### config.mk
export PLATFORM = ihp-sg13g2
export DESIGN_NAME = pt_tx_sched
export DESIGN_NICKNAME = d
export VERILOG_FILES = /design/src/rtl/pt_tx_sched.sv
export SDC_FILE = /design/constraint.sdc
export NUM_CORES = 1
export LEC_CHECK = 0
export BUFFER_PORTS_ARGS = -buffer_cell sg13g2_buf_2
export CAP_MARGIN = 20
export CORE_MARGIN = 22
export CORE_UTILIZATION = 52
export DETAILED_ROUTE_END_ITERATION = 10
export GPL_TIMING_DRIVEN = 1
export HOLD_SLACK_MARGIN = 0.08
export PLACE_DENSITY = 0.89
export SYNTH_ARGS = -nofsm -noshare
export SYNTH_HDL_FRONTEND = slang
export SYNTH_SLANG_ARGS = --single-unit
export TNS_END_PERCENT = 30
### constraint.sdc
create_clock -name clk -period 1.25 [get_ports clk]
set_input_delay 0.375 -clock clk [delete_from_list [all_inputs] [get_ports clk]]
set_output_delay 0.375 -clock clk [all_outputs]
set_load 0.02 [all_outputs]
### src/rtl/pt_tx_sched.sv
// Round-robin scheduler that shares one PT2262 frame encoder between two requesters.
// Each accepted codeword goes out as N_REPEAT frames, and every frame is followed by GAP_CYCLES of idle line.
module pt_tx_sched #(
    parameter int N_REPEAT    = 4,
    parameter int GAP_CYCLES  = 40,
    parameter int ACK_TIMEOUT = 16
) (
    input  logic        clk,
    input  logic        rst_n,
    input  logic        req0_valid,
    input  logic [23:0] req0_code,
    output logic        req0_ready,
    input  logic        req1_valid,
    input  logic [23:0] req1_code,
    output logic        req1_ready,
    output logic        pt_ld,
    output logic [23:0] pt_ad,
    input  logic        pt_done,
    output logic        busy,
    output logic        grant_id,
    output logic        err_timeout
);

    localparam int RW = $clog2(N_REPEAT + 1);
    localparam int TW = $clog2(ACK_TIMEOUT + 1);
    localparam int GW = (GAP_CYCLES > 0) ? $clog2(GAP_CYCLES + 1) : 1;

    localparam logic [RW-1:0] REP_LAST = RW'(N_REPEAT - 1);
    localparam logic [RW-1:0] REP_FULL = RW'(N_REPEAT);
    localparam logic [TW-1:0] TO_LAST  = TW'(ACK_TIMEOUT - 1);
    localparam logic [GW-1:0] GAP_LAST = (GAP_CYCLES > 0) ? GW'(GAP_CYCLES - 1) : '0;

    typedef enum logic [2:0] {
        S_IDLE,
        S_LOAD,
        S_WAIT_START,
        S_WAIT_DONE,
        S_GAP
    } state_t;

    state_t          state, state_nxt;
    logic            rr_ptr;
    logic [RW-1:0]   rep_cnt;
    logic [TW-1:0]   to_cnt;
    logic [GW-1:0]   gap_cnt;
    logic            take;
    logic            pick1;

    // When both requesters are valid, the requester named by the round-robin pointer wins.
    assign pick1 = req1_valid & (~req0_valid | rr_ptr);
    assign take  = (state == S_IDLE) & (req0_valid | req1_valid);

    // NOTE: sequential state uses non-blocking assignments so every register samples pre-edge values.
    always_ff @(posedge clk or negedge rst_n) begin
        if (!rst_n) begin
            state <= S_IDLE;
        end else begin
            state <= state_nxt;
        end
    end

    // NOTE: the default assignment at the top keeps every path assigned, so no latch is inferred.
    always_comb begin
        state_nxt = state;
        unique case (state)
            S_IDLE: begin
                if (take) state_nxt = S_LOAD;
            end
            S_LOAD: begin
                if (pt_done) state_nxt = S_WAIT_START;
            end
            S_WAIT_START: begin
                if (!pt_done)               state_nxt = S_WAIT_DONE;
                else if (to_cnt == TO_LAST) state_nxt = S_IDLE;
            end
            S_WAIT_DONE: begin
                if (pt_done) begin
                    if (GAP_CYCLES > 0)           state_nxt = S_GAP;
                    else if (rep_cnt == REP_LAST) state_nxt = S_IDLE;
                    else                          state_nxt = S_LOAD;
                end
            end
            S_GAP: begin
                // rep_cnt was already advanced when the frame finished.
                if (gap_cnt == GAP_LAST) state_nxt = (rep_cnt == REP_FULL) ? S_IDLE : S_LOAD;
            end
            default: state_nxt = S_IDLE;
        endcase
    end

    always_comb begin
        req0_ready = take & ~pick1;
        req1_ready = take & pick1;
        pt_ld      = (state == S_LOAD) & pt_done;
        busy       = (state != S_IDLE);
    end

    always_ff @(posedge clk or negedge rst_n) begin
        if (!rst_n) begin
            pt_ad       <= '0;
            grant_id    <= 1'b0;
            rr_ptr      <= 1'b0;
            rep_cnt     <= '0;
            to_cnt      <= '0;
            gap_cnt     <= '0;
            err_timeout <= 1'b0;
        end else begin
            unique case (state)
                S_IDLE: begin
                    if (take) begin
                        pt_ad    <= pick1 ? req1_code : req0_code;
                        grant_id <= pick1;
                        rr_ptr   <= ~pick1;
                        rep_cnt  <= '0;
                    end
                end
                S_LOAD: begin
                    if (pt_done) to_cnt <= '0;
                end
                S_WAIT_START: begin
                    if (pt_done) begin
                        to_cnt <= to_cnt + 1'b1;
                        if (to_cnt == TO_LAST) err_timeout <= 1'b1;
                    end
                end
                S_WAIT_DONE: begin
                    if (pt_done) begin
                        rep_cnt <= rep_cnt + 1'b1;
                        gap_cnt <= '0;
                    end
                end
                S_GAP: begin
                    gap_cnt <= gap_cnt + 1'b1;
                end
                default: ;
            endcase
        end
    end

endmodule
==> run_results.csv, run 1 <==
group,metric,value,unit
power,powerDensity,1100,nW/um2
run_status,status,"finished with violations",
cells_and_area,fillers,372,
yosys,syn_area,4220,um2
route,drt-metal2-wl,5900,um
timing,finalCriticalPeriod,1290,ps
yosys,ys_warn_count,1,
critical_path,worstPathMaxFanout,3,
die,num_rows,23,
place,gp_congestion,0.546,
critical_path,r2r_slack,130,ps
cells_and_area,mostFrequentLayoutCell,"buf_2",
critical_path,crit_family,"simple AND/OR/NAND/NOR gates",
die,coreArea,7800,um2
die,start_util,54.0,%
route,wire_per_inst,27.9,um
cts,postCtsHoldBufs,0,
critical_path,required,880,ps
die,die_w,134,um
critical_path,end_kind,"primary output",
global_routing,grt_pass1_vias,2023,
place,detailed_place_hpwl,7630,um
cts,cts_tree,"done",
critical_path,r2r_cells,7,
cts,clk_pin_slew_worst_paths,40,ps
route,num_vias,2004,
cells_and_area,mostFrequentLayoutCells,"buf_2, mux2_1, dfrbpq_1, buf_1, o21ai_1",
global_routing,grt_overflow_total,0,
timing,fin_ws,-39.3,ps
yosys,yosys-top-cells-area,"dfrbpq_1, mux2_1, o21ai_1, nand3_1, inv_1",
timing,tns,-83.6,ps
hold_path,hold_depth,2,
place,io_buffers,82,
power,power,5.82,mW
critical_path,worstSetupPathType,"flop to primary output",
cts,root_buffer,"buf_4",
die,num_io_pins,83,
cells_and_area,final_core_util,67.8,%
timing,drv_fanout,0,
yosys,yosysTopAreaCell,"dfrbpq_1",
route,wl_metal4,222,um
route,via_per_inst,5.96,
route,drt_iter0_drc,184,
die,dieHeight,134,um
timing,drv_slew,0,
global_routing,grt_max_degree,9,
die,dieArea,18000,um2
timing,clock_skew,6.47,ps
hold_path,min_path_type,"flop to flop",
cells_and_area,regArea,2160,um2
critical_path,startpoint_type,"flop",
timing,relSlewSlack,90.4,%
cells_and_area,num-nets-final,387,
yosys,ys_ff_latch,44,
critical_path,critPathSlowestCell,"dfrbpq_2",
critical_path,path_depth,4,
cells_and_area,drive_above_1_share,33.9,%
yosys,synth_ff_type,"dfrbpq_1",
global_routing,grt_first_pass_wirelength,14000,um
cells_and_area,diodes,0,
run_status,violations,"setup timing",
timing,fmaxAchievable,776,MHz
timing,worstMarginPinSlew,241,ps
yosys,synth_top_area_share,51.1,%
yosys,syn_area_per_cell,19.9,um2
timing,whs,296,ps
timing,setup-violations-final,3,
timing,rsz0062_at_grt,"yes",
route,drtPass1Iterations,4,
cells_and_area,syn2layout_area_growth,25.5,%
global_routing,grt_antenna_before_repair,0,
critical_path,cp_num_buf_inv,1,
job,cap_violations,0,
yosys,seq_area_frac_synth,51.1,%
power,ir_worst_vdd,8.62,mV
cells_and_area,multi_input_area,1830,um2
timing,finalCritPeriodShare,103,%
yosys,syn_nets,265,
cts,htreeDepth,3,
route,ant_nets,0,
global_routing,grt.total_usage,7.27,%
cts,cts_buffer_depth,2,
critical_path,slowest_delay,200,ps
route,wirelength,9380,um
critical_path,arrival,910,ps
cts,clkLatencyLatePin,230,ps
yosys,netlist_instances,212,
route,wl_metal3,3270,um
cts,clock-sinks,44,
power,p_leak,192,nW
critical_path,cp_cell_sequence,"nor3_2 -> nor2b_2 -> and2_2 -> buf_8",
route,route.detailed.drc,0,
timing,final_hold_viol_count,0,
yosys,ys_types,33,
cts,cts_made_buffers,9,
die,n_tap_cell,0,
metal layers:
metal / track usage (%) / share of wire [%]
Metal2: 21.6 / 63
Metal4: 0 / 2.4
Metal3: 9.12 / 35
Metal5: 0 / 0
tightest hold or removal path: stages, from the launching register on:
cell,delay (ps)
dfrbpq_1,190
nand3_1,40
o21ai_1,40
power breakdown:
group	switching (mW)	internal [mW]	total (mW)
registers	0.286	2.82	3.11
logic	1.08	1.04	2.13
clock network	0.313	0.274	0.587
sequential cells by signal (all words and copies together), names as in the netlist:
name         count
rep_cnt          3
grant_id         1
gap_cnt          6
err_timeout      1
pt_ad           24
rr_ptr           1
state            3
to_cnt           5
metrics by stage:
stage	setup slack, ps	cell area (um2)	std cells
floorplan	3.63	4220	212
global placement	-3.59	5060	317
detailed placement	-22.9	5060	317
CTS	-44.9	5290	336
global route	-130	5290	336
finish	-39.3	5290	336
area by class of cell:
type                            count  share of cell area, %
Sequential cell                    44                   40.8
Multi-Input combinational cell    143                   34.6
Timing Repair Buffer              122                   20.2
Clock buffer                        9                   2.47
Inverter                           14                   1.44
Clock inverter                      4                  0.412
final timing paths:
kind | startpoint | end
worst max register to register | state[1]$_DFFE_PN0P_ | to_cnt[1]$_DFFE_PN0P_
min in group asynchronous | rst_n | gap_cnt[2]$_DFFE_PN0P_
worst min register to register | rep_cnt[2]$_DFFE_PN0P_ | rep_cnt[2]$_DFFE_PN0P_
worst min-delay path | rep_cnt[2]$_DFFE_PN0P_ | rep_cnt[2]$_DFFE_PN0P_
worst max-delay path | state[1]$_DFFE_PN0P_ | req0_ready
max in group asynchronous | rst_n | err_timeout$_DFFE_PN0P_
what timing repair did:
action | CTS | global route
setup endpoints to repair | 3 | 5
pin swaps | 2 | 0
setup buffers | 6 | 0
gates resized for setup | 7 | 0
logic make-up after synthesis:
| logic type | synth area share, % |
|---|---|
| flip-flops | 51.1 |
| XOR/XNOR | 0.688 |
| multiplexers | 20.7 |
| AND/OR/NAND/NOR | 12.7 |
| AO/OA/AOI/OAI | 8.99 |
| buffers and inverters | 5.81 |
cells in the mapped netlist (2+ instances only):
library cell,n
a21oi_1,8
buf_2,2
buf_4,5
nand4_1,3
nor2b_1,2
mux2_1,48
a21o_1,5
nand3b_1,3
dfrbpq_1,44
nor2_1,6
and2_1,2
nand3_1,11
nand2_1,4
buf_8,3
nor4_1,3
inv_1,14
o21ai_1,24
nor3_1,8
and3_1,3
Note: power is estimated with default switching activity, not from simulation.
==> inputs of run 2 (changes only) <==
--- a/config.mk
+++ b/config.mk
@@ -8,11 +8,12 @@
 export BUFFER_PORTS_ARGS = -buffer_cell sg13g2_buf_2
 export CAP_MARGIN = 20
 export CORE_MARGIN = 22
-export CORE_UTILIZATION = 52
+export CORE_UTILIZATION = 53
+export CTS_BUF_LIST = sg13g2_buf_8
 export DETAILED_ROUTE_END_ITERATION = 10
 export GPL_TIMING_DRIVEN = 1
 export HOLD_SLACK_MARGIN = 0.08
-export PLACE_DENSITY = 0.89
+export PLACE_DENSITY = 0.9
 export SYNTH_ARGS = -nofsm -noshare
 export SYNTH_HDL_FRONTEND = slang
 export SYNTH_SLANG_ARGS = --single-unit
==> run_results.csv, run 2 (synthesis results as in run 1) <==
group,metric,value,unit
run_status,status,"completed",
route,drt_iter0_drc,158,
timing,drv_slew,0,
critical_path,crit_start,"state[0]$_DFFE_PN0P_",
power,p_leak,187,nW
place,gp_congestion,0.557,
route,ant_nets,0,
place,preCtsSetupSlack,-47.9,ps
place,io_buffers,82,
hold_path,hold_depth,2,
global_routing,grt_antenna_before_repair,0,
die,start_util,54.6,%
critical_path,required,880,ps
critical_path,r2r_cells,5,
global_routing,grt_max_degree,9,
route,route.detailed.drc,0,
route,via_per_inst,5.93,
timing,finalCriticalPeriod,1250,ps
power,power,6.19,mW
cts,cts_buffer_depth,2,
route,highest_layer,"Metal4",
route,wire_per_inst,27.7,um
critical_path,worstSetupPathType,"flop to primary output",
cells_and_area,final_cells,338,
route,wl_metal4,364,um
timing,relSlewSlack,91.0,%
cells_and_area,regMostFlops,"pt_ad",
cells_and_area,final_core_util,70.7,%
timing,fmaxAchievable,802,MHz
cells_and_area,diodes,0,
cells_and_area,final_cell_area,5460,um2
die,n_tap_cell,0,
cts,root_buffer,"buf_8",
critical_path,worstPathMaxFanout,3,
die,num_rows,23,
global_routing,grt_overflow_total,0,
power,intPower,4.46,mW
cells_and_area,mostFrequentLayoutCells,"buf_2, mux2_1, dfrbpq_1, buf_1, o21ai_1",
critical_path,r2r_start,"state[0]$_DFFE_PN0P_",
global_routing,grt_first_pass_wirelength,14100,um
hold_path,hold_path_end,"gap_cnt[5]$_DFFE_PN0P_",
route,drtPass1Iterations,4,
timing,fin_ws,3.45,ps
critical_path,cp_cell_sequence,"nor3_2 -> nor2b_2 -> and2_2 -> buf_8",
route,drt-metal2-wl,5500,um
place,dpl.cell_count,321,
critical_path,slowest_delay,190,ps
timing,tns,0,ps
route,wl_metal3,3500,um
die,dieArea,17700,um2
timing,setup-violations-final,0,
global_routing,grt_pass1_vias,2091,
critical_path,critPathSlowestCell,"dfrbpq_2",
cells_and_area,num-nets-final,389,
cts,clock-sinks,44,
critical_path,r2r_slack,140,ps
cts,htreeDepth,3,
power,p_clk_share,14.5,%
place,detailed_place_hpwl,7520,um
cts,clk_pin_slew_worst_paths,30,ps
cells_and_area,mostFrequentLayoutCell,"buf_2",
power,ir_worst_vdd,5.26,mV
power,powerDensity,1130,nW/um2
critical_path,end_kind,"primary output",
power,seq_power_share,50.2,%
global_routing,grt.total_usage,7.33,%
power,p_comb_share,35.4,%
die,die_w,133,um
place,place_area,5140,um2
cts,cts_tree,"done",
power,p_switching,1.72,mW
timing,rsz0062_at_grt,"yes",
cts,clkLatencyLatePin,170,ps
timing,whs,299,ps
cells_and_area,largest_reg_flops,24,
timing,finalCritPeriodShare,99.7,%
timing,worstMarginPinSlew,227,ps
power,p_sw_share,27.9,%
cells_and_area,top_regs,"pt_ad: 24 flops, gap_cnt: 6 flops, to_cnt: 5 flops",
hold_path,min_path_type,"flop to flop",
hold_path,min_from,"gap_cnt[5]$_DFFE_PN0P_",
timing,final_hold_viol_count,0,
critical_path,startpoint_type,"flop",
die,dieHeight,133,um
die,coreArea,7720,um2
route,wirelength,9370,um
route,num_vias,2006,
cts,cts_made_buffers,9,
critical_path,timing.rr.end,"pt_ad[3]$_DFFE_PN0P_",
cells_and_area,syn2layout_area_growth,29.5,%
critical_path,arrival,870,ps
cells_and_area,drive_above_1_share,33.7,%
die,num_io_pins,83,
job,cap_violations,0,
timing,drv_fanout,0,
cts,postCtsHoldBufs,0,
timing,clock_skew,2.53,ps
run 2: changes by cell type in the layout (fill, tap and decap cells not counted), sizes merged:
cell | before | now
buf | 131 | 133
run 2: power by group through the flow:
stage	combinational, mW	clock (mW)	sequential, mW
finish	2.19	0.894	3.10
global route	2.35	0.951	3.15
floorplan	1.20	0	3.30
CTS	2.19	0.904	3.11
global placement	2.02	0	3.10
detailed placement	2.09	0	3.12
run 2: final cells by class:
cell class	instances	area (um2)
clock inverter	4	21.8
inverter	14	78.0
fill	338	2260
sequential	44	2160
timing repair buffer	124	1160
multi-input combinational	143	1830
clock buffer	9	212
run 2: routing by layer:
layer	track usage, %	vias to the layer above
Metal4	0.0528	0
Metal3	9.96	59
Metal1	-	1043
Metal5	0	-
Metal2	20.7	904
run 2: worst max-delay path, delay by kind of cell, from the launching register on:
family / cells / cell delay [ps]
simple gates: 3 / 420
flops: 1 / 190
buf+inv: 1 / 80
run 2: how the worst max path moves through the flow:
stage / endpoint / cells past startpoint / slack [ps]
floorplan: req0_ready / 5 / 4
global placement: req0_ready / 6 / -20
detailed placement: pt_ad[5]$_DFFE_PN0P_ / 7 / -50
CTS: req0_ready / 4 / -4
global route: req0_ready / 4 / -50
finish: req0_ready / 4 / 3
run 2: repair_timing:
item                       in CTS  in global routing
setup buffers                   5                  0
setup endpoints to repair       2                  3
pin swaps                       2                  1
resized for setup               9                  1
